===== src/rtl/conv_window_buffer.sv =====
`timescale 1ns/1ps
// Sliding N x N window generator over a raster-order pixel stream. Keeps the last
// N-1 rows in line buffers and emits a packed window for every fully-covered pixel.
module conv_window_buffer #(
  parameter int N           = 3,
  parameter int BitSize     = 2,
  parameter int ImageWidth  = 28,
  parameter int ImageHeight = 28
) (
  input  logic                    clk,
  input  logic                    res_n,
  input  logic                    in_valid,
  output logic                    in_ready,
  input  logic [BitSize-1:0]      in_data,
  output logic                    out_valid,
  input  logic                    out_ready,
  output logic [BitSize*N*N-1:0]  out_data,
  output logic                    frame_done
);

  localparam int CW      = (ImageWidth > 1) ? $clog2(ImageWidth) : 1;
  localparam int RW      = (ImageHeight > 1) ? $clog2(ImageHeight) : 1;
  localparam int WinBits = BitSize * N * N;

  localparam logic [CW-1:0] CMax   = CW'(ImageWidth - 1);
  localparam logic [RW-1:0] RMax   = RW'(ImageHeight - 1);
  localparam logic [CW-1:0] CFirst = CW'(N - 1);
  localparam logic [RW-1:0] RFirst = RW'(N - 1);

  typedef logic [BitSize-1:0] pix_t;

  pix_t               line_q [N-1][ImageWidth];
  pix_t               line_d [N-1][ImageWidth];
  pix_t               win_q  [N][N];
  pix_t               win_d  [N][N];
  pix_t               col_pix [N];
  logic [CW-1:0]      c_q, c_d;
  logic [RW-1:0]      r_q, r_d;
  logic               out_valid_q, out_valid_d;
  logic [WinBits-1:0] out_data_q, out_data_d;
  logic [WinBits-1:0] win_packed;
  logic               frame_done_q, frame_done_d;
  logic               accept;
  logic               produce;

  assign in_ready   = !out_valid_q || out_ready;
  assign out_valid  = out_valid_q;
  assign out_data   = out_data_q;
  assign frame_done = frame_done_q;

  always_comb begin
    accept  = in_valid && in_ready;
    produce = accept && (r_q >= RFirst) && (c_q >= CFirst);

    c_d    = c_q;
    r_d    = r_q;
    line_d = line_q;
    win_d  = win_q;

    // Column c of the last N-1 rows plus the incoming pixel, oldest row first.
    for (int i = 0; i < N - 1; i++) begin
      col_pix[i] = line_q[i][c_q];
    end
    col_pix[N-1] = in_data;

    if (accept) begin
      if (c_q == CMax) begin
        c_d = '0;
        r_d = (r_q == RMax) ? '0 : r_q + RW'(1);
      end else begin
        c_d = c_q + CW'(1);
      end

      for (int i = 0; i < N - 2; i++) begin
        line_d[i][c_q] = line_q[i+1][c_q];
      end
      line_d[N-2][c_q] = in_data;

      for (int row = 0; row < N; row++) begin
        for (int col = 0; col < N - 1; col++) begin
          win_d[row][col] = win_q[row][col+1];
        end
        win_d[row][N-1] = col_pix[row];
      end
    end

    win_packed = '0;
    for (int row = 0; row < N; row++) begin
      for (int col = 0; col < N; col++) begin
        win_packed[BitSize*(row*N+col) +: BitSize] = win_d[row][col];
      end
    end

    // A new window replaces the held one; otherwise it stays until taken.
    out_valid_d  = produce || (out_valid_q && !out_ready);
    out_data_d   = produce ? win_packed : out_data_q;
    frame_done_d = accept && (c_q == CMax) && (r_q == RMax);
  end

  always_ff @(posedge clk or negedge res_n) begin
    if (!res_n) begin
      c_q          <= '0;
      r_q          <= '0;
      out_valid_q  <= 1'b0;
      out_data_q   <= '0;
      frame_done_q <= 1'b0;
    end else begin
      c_q          <= c_d;
      r_q          <= r_d;
      out_valid_q  <= out_valid_d;
      out_data_q   <= out_data_d;
      frame_done_q <= frame_done_d;
    end
  end

  // Stale contents after reset are harmless: no window is formed until N-1 fresh rows exist.
  always_ff @(posedge clk) begin
    line_q <= line_d;
    win_q  <= win_d;
  end

endmodule


===== config.mk =====
export PLATFORM = ihp-sg13g2
export DESIGN_NAME = conv_window_buffer
export DESIGN_NICKNAME = d
export VERILOG_FILES = /design/src/rtl/conv_window_buffer.sv
export SDC_FILE = /design/constraint.sdc
export NUM_CORES = 1
export LEC_CHECK = 0
export BUFFER_PORTS_ARGS = -buffer_cell sg13g2_buf_4
export CORE_MARGIN = 20
export CORE_UTILIZATION = 45
export DETAILED_ROUTE_END_ITERATION = 12
export GPL_ROUTABILITY_DRIVEN = 1
export GPL_TIMING_DRIVEN = 0
export PLACE_DENSITY_LB_ADDON = 0.3
export SLEW_MARGIN = 25
export SYNTH_ARGS = -nofsm -noshare
export SYNTH_HDL_FRONTEND = slang
export SYNTH_SLANG_ARGS = --single-unit

===== constraint.sdc =====
create_clock -name clk -period 1.4 [get_ports clk]
set_input_delay 0.14 -clock clk [delete_from_list [all_inputs] [get_ports clk]]
set_output_delay 0.14 -clock clk [all_outputs]
set_load 0.005 [all_outputs]

# ---- Word level (Yosys, flattened, before mapping)
# Cells that the tools add are included.
dict set report op_classes {
  magnitude_cmp 4
  div_mod_pow 0
  mux 13
  eq_ne 2
  n_bitwise 1
  shifts 0
  addsub 2
  reduce_logical 12
  multipliers 0
}
# op n
set ops {}
lappend ops {{bitwise mux 56 bit} 2}
lappend ops {{binary-select mux 2 bit (select 5 bit)} 2}
lappend ops {{2-to-1 mux 18 bit} 1}
lappend ops {{adder 5 x 1 -> 5 bit, second input constant} 2}
lappend ops {{demux 2 bit (select 5 bit)} 1}
lappend ops {{equality test 5 bit, second input constant} 2}
lappend ops {{>= comparator 5 x 2 -> 1 bit, second input constant} 2}
lappend ops {{2-to-1 mux 2 bit} 5}
lappend ops {{2-to-1 mux 5 bit} 2}
lappend ops {{logical AND 1 bit} 7}
lappend ops {{>= comparator 6 bit, second input constant} 1}
lappend ops {{< comparator 6 x 1 -> 1 bit, second input constant} 1}
lappend ops {{inverter 5 -> 6 bit} 1}
lappend ops {{zero test 1 bit} 2}
lappend ops {{logical OR 1 bit} 2}
lappend ops {{AND reduction 2 bit} 1}
dict set report word_totals {
  out_inout_bits 21
  input_bits 6
  wordCells 104
  regBits 160
  memories 0
  mem_bits_rw 0
  rom_bits 0
  latchBits 0
}

# ---- Logic depth before layout (Yosys ltp)
# Gate-level depths: netlist of run 1.
dict set report depth {
  depth_word 6
  ltp_mapped 8
  depth_no_buf 6
}

# ---- Worst setup path before layout of run 1
# OpenSTA, ideal clock, no wires.
dict set report synth_timing {
  kind {reg2reg}
  start {register c_q[1]}
  end {register line_q[50] in the netlist's numbering}
  stages_incl_launch_ff 8
  setup_ns 0.122
  setup_slack_ns 0.263
  n_path_buf 4
  synth_period_minus_slack_ns 1.137
  t_arrival_ns 1.015
  path_cell_list {dfrbpq_1 -> buf_8 -> buf_8 -> buf_8 -> nand3_1 -> buf_2 -> nor4_2 -> mux2_1}
}
dict set report synth_between {
  elab_chain_cells 6
  elab_cells_between_ends 7
  cone_classes {order compare (2); mux (3); bitwise (1); reduce/logical (1)}
}
# element line_no
set synth_lines {}
lappend synth_lines {{start: declaration} 37} ;# logic [CW-1:0] c_q, c_d;
lappend synth_lines {{start signal: assignment} 102} ;# c_q <= '0;
lappend synth_lines {{start signal: assignment} 108} ;# c_q <= c_d;
lappend synth_lines {{inverter 5 -> 6 bit (not written as such) (*)} 77} ;# line_d[N-2][c_q] = in_data;
lappend synth_lines {{>= comparator 6 bit (not written as such) / < comparator 6 x 1 -> 1 bit (equally long branches)} 77}
lappend synth_lines {{logical AND 1 bit (not written as such)} 77}
lappend synth_lines {{2-to-1 mux 2 bit (not written as such)} 77}
lappend synth_lines {{demux 2 bit (select 5 bit) (*)} 77}
lappend synth_lines {{bitwise mux 56 bit (*)} 77}
lappend synth_lines {{end signal: assignment} 118} ;# line_q <= line_d;
lappend synth_lines {{end: declaration} 32} ;# pix_t line_q [N-1][ImageWidth];
# Mark *: on every way between the ends. The rest lies on a longest branch, timed or not.
# A chain may end at the register's enable or synchronous reset.

==> results of run 1 <==
==> path summary, 6_finish.rpt <==
kind                               startpoint                      end  cells past startpoint
setup / recovery           c_q[1]$_DFFE_PN0P_         win_q[7]$_DFF_P_                      9
hold / removal                      out_ready      out_valid$_DFF_PN0_                      4
setup reg to reg           c_q[1]$_DFFE_PN0P_         win_q[7]$_DFF_P_                      9
hold reg to reg              win_q[7]$_DFF_P_         win_q[7]$_DFF_P_                      2
max in group asynchronous               res_n  out_data[4]$_DFFE_PN0P_                      3
min in group asynchronous               res_n  out_data[7]$_DFFE_PN0P_                      2
==> power by group through the flow <==
stage | Combinational (mW) | Sequential [mW] | Clock, mW
CTS | 5.73 | 9.23 | 4.92
floorplan | 3.53 | 9.04 | 0
finish | 6.05 | 9.23 | 4.89
global route | 6.40 | 9.36 | 5.12
global placement | 4.69 | 9.19 | 0
detailed placement | 4.95 | 9.27 | 0
==> kinds of logic after synthesis <==
kind of cell | share of synthesized area, %
xor gates and xnor gates | 0.421
AOI/OAI and AO/OA | 2.10
other | 0.0526
buffers and inverters | 5.01
DFF | 56.8
and+or+nand+nor | 9.93
muxes | 25.7
==> state kept, by name, indices dropped and copies added (netlist names) <==
| signal | flops |
|---|---|
| out_valid | 1 |
| line_q | 112 |
| win_q | 18 |
| c_q | 5 |
| frame_done | 1 |
| r_q | 5 |
| out_data | 18 |
==> per-layer routing <==
metal   up-vias  global-route usage (%)
Metal2     2360                    19.4
Metal3      163                    13.2
Metal5        -                       0
Metal1     2587                       -
Metal4        4                   0.425
==> synthesized netlist by cell type (all sizes together) <==
cell type	n	area (um2)
a21o	2	25.4
nand3	11	99.8
xor2	1	14.5
or4	1	14.5
o21ai	10	90.7
inv	13	76.2
mux2	164	2980
and2	2	18.1
nor3	9	111
nor2	28	258
nand4	12	131
a22oi	8	86.8
nand3b	8	102
nor4	8	120
a21oi	8	72.6
nor2b	14	149
a221oi	1	14.5
tiehi	1	7.26
or2	2	18.1
mux4	15	572
and4	1	14.5
nand2	23	192
dfrbpq	160	7840
buf	44	615
xnor2	3	43.5
nand2b	14	143
==> stage by stage <==
stage	instance area, um2	util, %	instances	setup TNS [ns]	power [mW]
2_1_floorplan	14700	-	692	0	12.6
3_3_place_gp	15100	50.9	718	-0.555	13.9
3_5_place_dp	15400	51.7	752	-44.15	14.2
4_1_cts	17600	59.1	825	-0.0180	19.9
5_1_grt	17900	60.2	839	-0.630	20.9
6_report	17900	60.2	839	0	20.2
==> worst reg2reg max path, stage delays in order (launching register included) <==
cell and delay, ns:
dfrbpq_2 0.23, buf_16 0.10, buf_16 0.07, mux4_1 0.22, nand2b_1 0.07, nand4_1 0.13, buf_4 0.12, buf_8 0.08
nor3_2 0.16, a21oi_1 0.09
==> final cells by class <==
type / count / area [um2] / area share, %
flip-flops and latches: 160 / 7840 / 43.8
multi-input cells: 345 / 5340 / 29.8
repair buffers: 101 / 1530 / 8.53
clock buffers: 49 / 1500 / 8.41
tie cells: 130 / 943 / 5.27
plain buffers: 41 / 651 / 3.64
inverters: 13 / 85.3 / 0.477
==> repair_timing <==
action | 4_1_cts | 5_1_grt
setup buffers | 24 | 15
hold endpoints to repair | 2 | 0
hold buffers | 2 | 0
pin swaps | 10 | 19
setup endpoints to repair | 123 | 93
resized for setup | 66 | 30
==> impl_metrics.toml, run 1 <==
[pwr]
vdd_drop_max_mv = 18.4
power.switching_mw = 4.53
p_int_mw = 15.6
power_frac_comb_pct = 30.0
p_seq_share_pct = 45.8
netSwitchingFraction_pct = 22.5
powerDensity_mw_per_mm2 = 1130
power_frac_clock_pct = 24.2
total_leakage_power_nw = 897

[final_layout]
antenna-diode-count = 0
fillers = 1400
layout_commonest_cell = "mux2_1"
syn2layout_area_growth_pct = 29.6
final_cell_mix = "164 x mux2_1, 158 x dfrbpq_1, 130 x tiehi, 58 x buf_8, 40 x buf_4"
fin_nets = 847
drive_gt1_share_pct = 24.7

[cts]
clkSinkCount = 160
insertion_delay_ns = 0.38
cts_buffers = 49
clk_pin_slew_worst_paths_ns = 0.02
cts_root_buffer = "buf_8"
cts.path.max_buffers = 3
cts_tree = "done"
cts_max_level = 5

[floorplanning]
coreArea_mm2 = 0.0297
chipHeight_um = 215
ios = 27
die_area_mm2 = 0.0463
chipWidth_um = 215
start_util_pct = 46.4
rows = 45
nWellTaps = 0

[yosys]
avgSynthCellArea_um2 = 24.5
ys_types = 37
yosysSeqAreaShare_pct = 56.8
ys_ff_latch = 160
yosys_warnings = 1
syn-cell-area_mm2 = 0.0138
synthCells = 563

[worst_setup_path]
regToRegSetupSlack_ns = 0.006
path_delay_family = "buffers and inverters"
crit_slowest_cell = "dfrbpq_2"
cp_num_buf_inv = 4
worstSetupStartpointType = "flip-flop"
worstPathArrival_ns = 1.64
endpoint_kind = "flip-flop"
max_stage_delay_ns = 0.23
cp_cell_sequence = "buf_16, buf_16, mux4_1, nand2b_1, nand4_1, buf_4, buf_8, nor3_2, a21oi_1"
worstPathMaxFanout = 6
criticalPathCategory = "reg2reg"
cp_data_required_time_ns = 1.65
timing.critical_path.mode_cell = "buf_16"

[timing]
hold_viol = 0
setup_viol = 0
tightest_slew_ns = 0.282
hold_slack_ns = 0.0332
fmax_ghz = 0.717
worst_slack_ns = 0.00566
grt_setup_unrepaired = "true"
final_max_slew_viol_count = 0
drv_fanout = 1
final.period_utilization_pct = 99.6
worst_slew_margin_rel_pct = 88.8
period_minus_slack_ns = 1.39
skew_ns = 0.00922

[detailed_routing]
top_layer = "Metal5"
wl_metal3_um = 12600
wl_metal2_um = 13500
drt_iter0_drc = 301
num_vias = 5114
dr.pass1.iters = 5
antenna_left = 0
vias_per_cell = 6.10
wl_metal4_um = 1260
wl_per_cell_um = 32.7
drc = 0
wl_um = 27400

[status]
status = "complete, but fails checks"
violations = "max-fanout violations"

[global_route]
grt_usage_pct = 8.07
antenna_found_initial = 0
grt_pass1_wl_um = 40700
grt_pass1_vias = 5445
grt_max_degree = 17
grt_overflow = 0

[place]
place_congestion = 0.478
dp_hpwl_um = 20100
place_ws_ns = -0.786
io_buffers = 26

[hold_path]
hold_path.class = "in2reg"

[run]
drv_cap = 0
(Power assumes the default switching activity.)
==> run 2, diff against run 1 <==
--- a/config.mk
+++ b/config.mk
@@ -12,6 +12,7 @@
 export GPL_ROUTABILITY_DRIVEN = 1
 export GPL_TIMING_DRIVEN = 0
 export PLACE_DENSITY_LB_ADDON = 0.3
+export SETUP_SLACK_MARGIN = 0.5
 export SLEW_MARGIN = 25
 export SYNTH_ARGS = -nofsm -noshare
 export SYNTH_HDL_FRONTEND = slang
==> constraint.sdc (replaced) <==
create_clock -name clk -period 1.3 [get_ports clk]
set_input_delay 0.13 -clock clk [delete_from_list [all_inputs] [get_ports clk]]
set_output_delay 0.13 -clock clk [all_outputs]
set_load 0.005 [all_outputs]
==> run 2 against run 1 <==
Effect of this change:
- the run ends with max-fanout violations, negative setup slack unresolved
- global-route usage increased by 1.0 points
- worst setup slack got worse by 0.13 ns
- routed wire length increased by 18%
- critical path depth increased by 1
- register-to-register slack got worse by 0.13 ns
- non-clock buffer count increased by 78
- final cell count increased by 9.3%
- critical endpoint is now win_q[6]$_DFF_P_
- largest power group unchanged
==> impl_metrics.toml, run 2 (synthesis results as in run 1) <==
[final_layout]
final_cell_mix = "164 x mux2_1, 141 x dfrbpq_1, 130 x tiehi, 86 x buf_8, 76 x buf_1"
largest-register = "line_q"
largest_register_ffs = 112
drive_gt1_share_pct = 30.0
layout_commonest_cell = "mux2_1"
fin_nets = 925
post-route-util_pct = 68.1
syn2layout_area_growth_pct = 46.6
antenna-diode-count = 0

[timing]
period_minus_slack_ns = 1.43
setup_viol = 95
setup_tns_ns = -5.25
hold_viol = 0
final_max_slew_viol_count = 0
worst_slew_margin_rel_pct = 88.3
fmax_ghz = 0.701
worst_slack_ns = -0.127
drv_fanout = 1
grt_setup_unrepaired = "true"
tightest_slew_ns = 0.295
final.period_utilization_pct = 110
skew_ns = 0.00812

[detailed_routing]
wl_um = 32200
wl_per_cell_um = 35.1
drt_iter0_drc = 371
vias_per_cell = 6.10
wl_metal2_um = 16800
wl_metal3_um = 13500
drc = 0
antenna_left = 0
wl_metal4_um = 1840
num_vias = 5594
dr.pass1.iters = 4

[worst_setup_path]
criticalPathCategory = "reg2reg"
timing.rr.end = "win_q[6]$_DFF_P_"
cp_data_required_time_ns = 1.54
regToRegSetupSlack_ns = -0.13
worstReg2RegStart = "c_q[1]$_DFFE_PN0P_"
worstPathMaxFanout = 6
endpoint_kind = "flip-flop"
r2r_cells = 10
worstSetupStartpointType = "flip-flop"
worstPathArrival_ns = 1.66

[pwr]
vdd_drop_max_mv = 15.8
powerDensity_mw_per_mm2 = 1220
total_leakage_power_nw = 828

[place]
place_ws_ns = -0.940
place_congestion = 0.470
dp_hpwl_um = 20500
io_buffers = 26

[hold_path]
min_from = "out_ready"
hold_path.class = "in2reg"
holdPathStages = 6
holdPathEnd = "out_valid$_DFF_PN0_"

[floorplanning]
die_area_mm2 = 0.0463
nWellTaps = 0
ios = 27
chipHeight_um = 215
rows = 45
start_util_pct = 46.4
chipWidth_um = 215
coreArea_mm2 = 0.0297

[run]
drv_cap = 0

[global_route]
grt_usage_pct = 9.08
antenna_found_initial = 0
grt_pass1_vias = 5864
grt_pass1_wl_um = 45500
grt_max_degree = 17
grt_overflow = 0

[cts]
insertion_delay_ns = 0.37
cts_tree = "done"
cts_root_buffer = "buf_8"
clkSinkCount = 160
cts_buffers = 49
clk_pin_slew_worst_paths_ns = 0.03
cts_max_level = 5
cts.path.max_buffers = 3

[status]
status = "complete, but fails checks"
violations = "max-fanout violations, negative setup slack"
## run 2: changes by cell type in the layout (fill, tap and decap cells not counted), sizes merged
cell / previous run / this run
buf: 189 / 267
## run 2: layout make-up
type | instances | area (um2)
fillers | 1170 | 9480
flip-flops and latches | 160 | 7870
multi-input cells | 345 | 5390
repair buffers | 176 | 3430
clock buffers | 49 | 1500
plain buffers | 44 | 992
tie cells | 130 | 943
inverters | 13 | 103
## run 2: timing repair
action / 4_1_cts / 5_1_grt
hold endpoints to repair: 2 / 0
setup buffers: 87 / 27
pin swaps: 41 / 21
hold buffers: 2 / 0
endpoints found under the setup margin: 179 / 180
cloned: 0 / 0
resized for setup: 166 / 52
## run 2: worst max path at each step
| stage | slack, ns | end | from |
|---|---|---|---|
| 6_report | -0.13 | win_q[6]$_DFF_P_ | c_q[1]$_DFFE_PN0P_ |
| 5_1_grt | -0.17 | win_q[6]$_DFF_P_ | c_q[1]$_DFFE_PN0P_ |
| 4_1_cts | -0.09 | line_q[72]$_DFFE_PP_ | c_q[1]$_DFFE_PN0P_ |
| 3_5_place_dp | -0.94 | line_q[64]$_DFFE_PP_ | c_q[1]$_DFFE_PN0P_ |
| 3_3_place_gp | -0.13 | line_q[50]$_DFFE_PP_ | c_q[1]$_DFFE_PN0P_ |
| 2_1_floorplan | 0.18 | line_q[50]$_DFFE_PP_ | out_valid$_DFF_PN0_ |
## run 2: metrics by stage
stage                     cell area (um2)  power (mW)  instances  hold slack [ns]
after global placement              15400        15.4        718            0.296
final                               20200        24.6        917            0.129
after floorplan                     15000        13.9        692            0.227
after detailed placement            15700        15.7        752            0.299
after CTS                           19600        23.6        890           0.0829
after global routing                20200        25.4        917            0.115
## run 2: where the power goes
| group | total, mW | internal [mW] | switching [mW] |
|---|---|---|---|
| registers | 10.0 | 9.33 | 0.698 |
| clock network | 5.31 | 3.65 | 1.67 |
| logic | 9.26 | 5.94 | 3.32 |
| total | 24.6 | 18.9 | 5.69 |
## run 2: critical path: stages, from the launching register on
cell and delay, ns:
dfrbpq_2 0.19, buf_8 0.09, buf_16 0.07, buf_16 0.08
buf_1 0.08, mux4_1 0.24, nor2b_2 0.06, nor3_2 0.19
buf_2 0.16, nor2b_2 0.06, a22oi_1 0.08
## run 2: per-layer routing
| metal | vias up | global-route usage [%] | part of all wire (%) |
|---|---|---|---|
| Metal3 | 204 | 14.2 | 42 |
| Metal5 | - | 0 | 0.30 |
| Metal1 | 2741 | - | - |
| Metal4 | 8 | 0.965 | 5.7 |
| Metal2 | 2641 | 22.1 | 52 |
==> run 3, diff against run 2 <==
--- a/config.mk
+++ b/config.mk
@@ -12,6 +12,7 @@
 export GPL_ROUTABILITY_DRIVEN = 1
 export GPL_TIMING_DRIVEN = 0
 export PLACE_DENSITY_LB_ADDON = 0.3
+export RECOVER_POWER = 100
 export SETUP_SLACK_MARGIN = 0.5
 export SLEW_MARGIN = 25
 export SYNTH_ARGS = -nofsm -noshare
==> run 3 against run 2 <==
Effect of this change:
- the flow still finishes with violations (max-fanout violations, negative setup slack)
- via count grew 0.38%
- sequential cell count is the same
- count of clock-buffer cells in the layout is the same
- cell area shrank 0.83%
- utilization shrank 0.57 points
- largest power group unchanged
- clock power is essentially flat
- routed wire length is essentially flat
- clock skew grew 0.0013 ns
==> impl_metrics.toml, run 3 (synthesis results as in run 1) <==
[status]
status = "complete, but fails checks"
violations = "max-fanout violations, negative setup slack"

[timing]
hold_viol = 0
worst_slack_ns = -0.136
final_max_slew_viol_count = 0
tightest_slew_ns = 0.295
hold_slack_ns = 0.130
worst_slew_margin_rel_pct = 88.2
grt_setup_unrepaired = "true"
drv_fanout = 1
fmax_ghz = 0.697
skew_ns = 0.00938
setup_viol = 126
final.period_utilization_pct = 110
period_minus_slack_ns = 1.44

[final_layout]
design_area_mm2 = 0.0201
post-route-util_pct = 67.5
drive_gt1_share_pct = 27.3
largest-register = "line_q"
antenna-diode-count = 0
final_cell_mix = "164 x mux2_1, 158 x dfrbpq_1, 130 x tiehi, 85 x buf_8, 80 x buf_1"
layout_commonest_cell = "mux2_1"
fin_nets = 925
largest_register_ffs = 112
syn2layout_area_growth_pct = 45.4

[worst_setup_path]
worstSetupStartpoint = "c_q[1]$_DFFE_PN0P_"
crit_slowest_cell = "mux4_1"
worstSetupStartpointType = "flip-flop"
max_stage_delay_ns = 0.24
worstPathArrival_ns = 1.67
worstPathMaxFanout = 6
criticalPathCategory = "reg2reg"
cp_cell_sequence = "buf_8, buf_16, buf_16, buf_1, mux4_1, nor2b_2, nor3_2, buf_2, nor2b_2, a22oi_1"
endpoint_kind = "flip-flop"
worstReg2RegStart = "c_q[1]$_DFFE_PN0P_"
cp_data_required_time_ns = 1.54

[detailed_routing]
wl_metal3_um = 13500
wl_per_cell_um = 35.1
wl_um = 32200
drt_iter0_drc = 366
wl_metal2_um = 16800
wl_metal4_um = 1850
num_vias = 5615
antenna_left = 0
dr.pass1.iters = 5
drc = 0
vias_per_cell = 6.12

[floorplanning]
start_util_pct = 46.4
chipWidth_um = 215
ios = 27
die_area_mm2 = 0.0463
coreArea_mm2 = 0.0297
rows = 45
chipHeight_um = 215
nWellTaps = 0

[cts]
clkSinkCount = 160
cts_max_level = 5
cts.path.max_buffers = 3
insertion_delay_ns = 0.37
clk_pin_slew_worst_paths_ns = 0.03
cts_tree = "done"
cts_buffers = 49
cts_root_buffer = "buf_8"

[global_route]
antenna_found_initial = 0
grt_pass1_vias = 5864
grt_pass1_wl_um = 45500
grt_overflow = 0
grt_usage_pct = 9.08
grt_max_degree = 17

[pwr]
powerDensity_mw_per_mm2 = 1220
power_frac_comb_pct = 37.5
total_leakage_power_nw = 831
power.switching_mw = 5.68
netSwitchingFraction_pct = 23.2
power_mw = 24.5
p_seq_share_pct = 40.8
power_frac_clock_pct = 21.7
p_int_mw = 18.8
vdd_drop_max_mv = 17.1

[hold_path]
hold_path.class = "in2reg"
min_from = "in_data[0]"

[place]
place_ws_ns = -0.940
dpl_cell_area_mm2 = 0.0157
io_buffers = 26
place_congestion = 0.470
dp_hpwl_um = 20500

[run]
drv_cap = 0
-- run 3: cell count changes in the layout (fill, tap and decap cells not counted), moves of 3 or more --
cell / before / now
buf_1: 76 / 80
buf_16: 62 / 59
dfrbpq_1: 141 / 158
dfrbpq_2: 19 / 2
-- run 3: worst max-delay path: cells and delay by family, from the launching register on --
family / cells / cell delay [ns]
compound gates: 1 / 0.08
buf+inv: 5 / 0.48
flops: 1 / 0.19
mux: 1 / 0.24
simple gates: 3 / 0.31
-- run 3: power groups by stage --
stage                     clock (mW)  combinational, mW  sequential (mW)
after floorplan                    0               4.19             9.73
after global placement             0               5.46             9.90
after detailed placement           0               5.77             9.98
after CTS                       5.31               8.38             9.94
after global routing            5.55               9.60             10.1
final                           5.32               9.19             9.98
-- run 3: cell type report --
cell class / count / area, um2
Fill cell: 1193 / 9650
Buffer: 44 / 938
Multi-Input combinational cell: 345 / 5380
Sequential cell: 160 / 7840
Tie cell: 130 / 943
Timing Repair Buffer: 176 / 3360
Inverter: 13 / 103
Clock buffer: 49 / 1500
-- run 3: final timing paths --
kind / end / slack (ns) / depth (start not counted)
min in group asynchronous: r_q[4]$_DFFE_PN0P_ / 0.26 / 2
max in group asynchronous: out_data[11]$_DFFE_PN0P_ / 0.48 / 4
max: win_q[6]$_DFF_P_ / -0.14 / 10
min: line_q[6]$_DFFE_PP_ / 0.13 / 3
min reg2reg: line_q[107]$_DFFE_PP_ / 0.32 / 1
max reg2reg: win_q[6]$_DFF_P_ / -0.14 / 10
-- run 3: timing repair --
action | 4_1_cts | 5_1_grt
setup buffers | 87 | 27
endpoints found under the setup margin | 179 | 180
endpoints found under the hold margin | 2 | 0
gates resized for setup | 166 | 52
pin swaps | 41 | 21
hold buffers | 2 | 0
-- run 3: routing by layer --
metal	part of all wire, %	up-vias	global-route usage (%)
Metal1	-	2743	-
Metal4	5.7	4	0.965
Metal2	52	2667	22.1
Metal3	42	201	14.2
Metal5	0.17	-	0
-- run 3: through the flow --
step           std cells  TNS [ns]
2_1_floorplan        692         0
6_report             917     -6.89
3_5_place_dp         752    -77.62
3_3_place_gp         718     -1.89
4_1_cts              890     -2.86
5_1_grt              917    -15.80
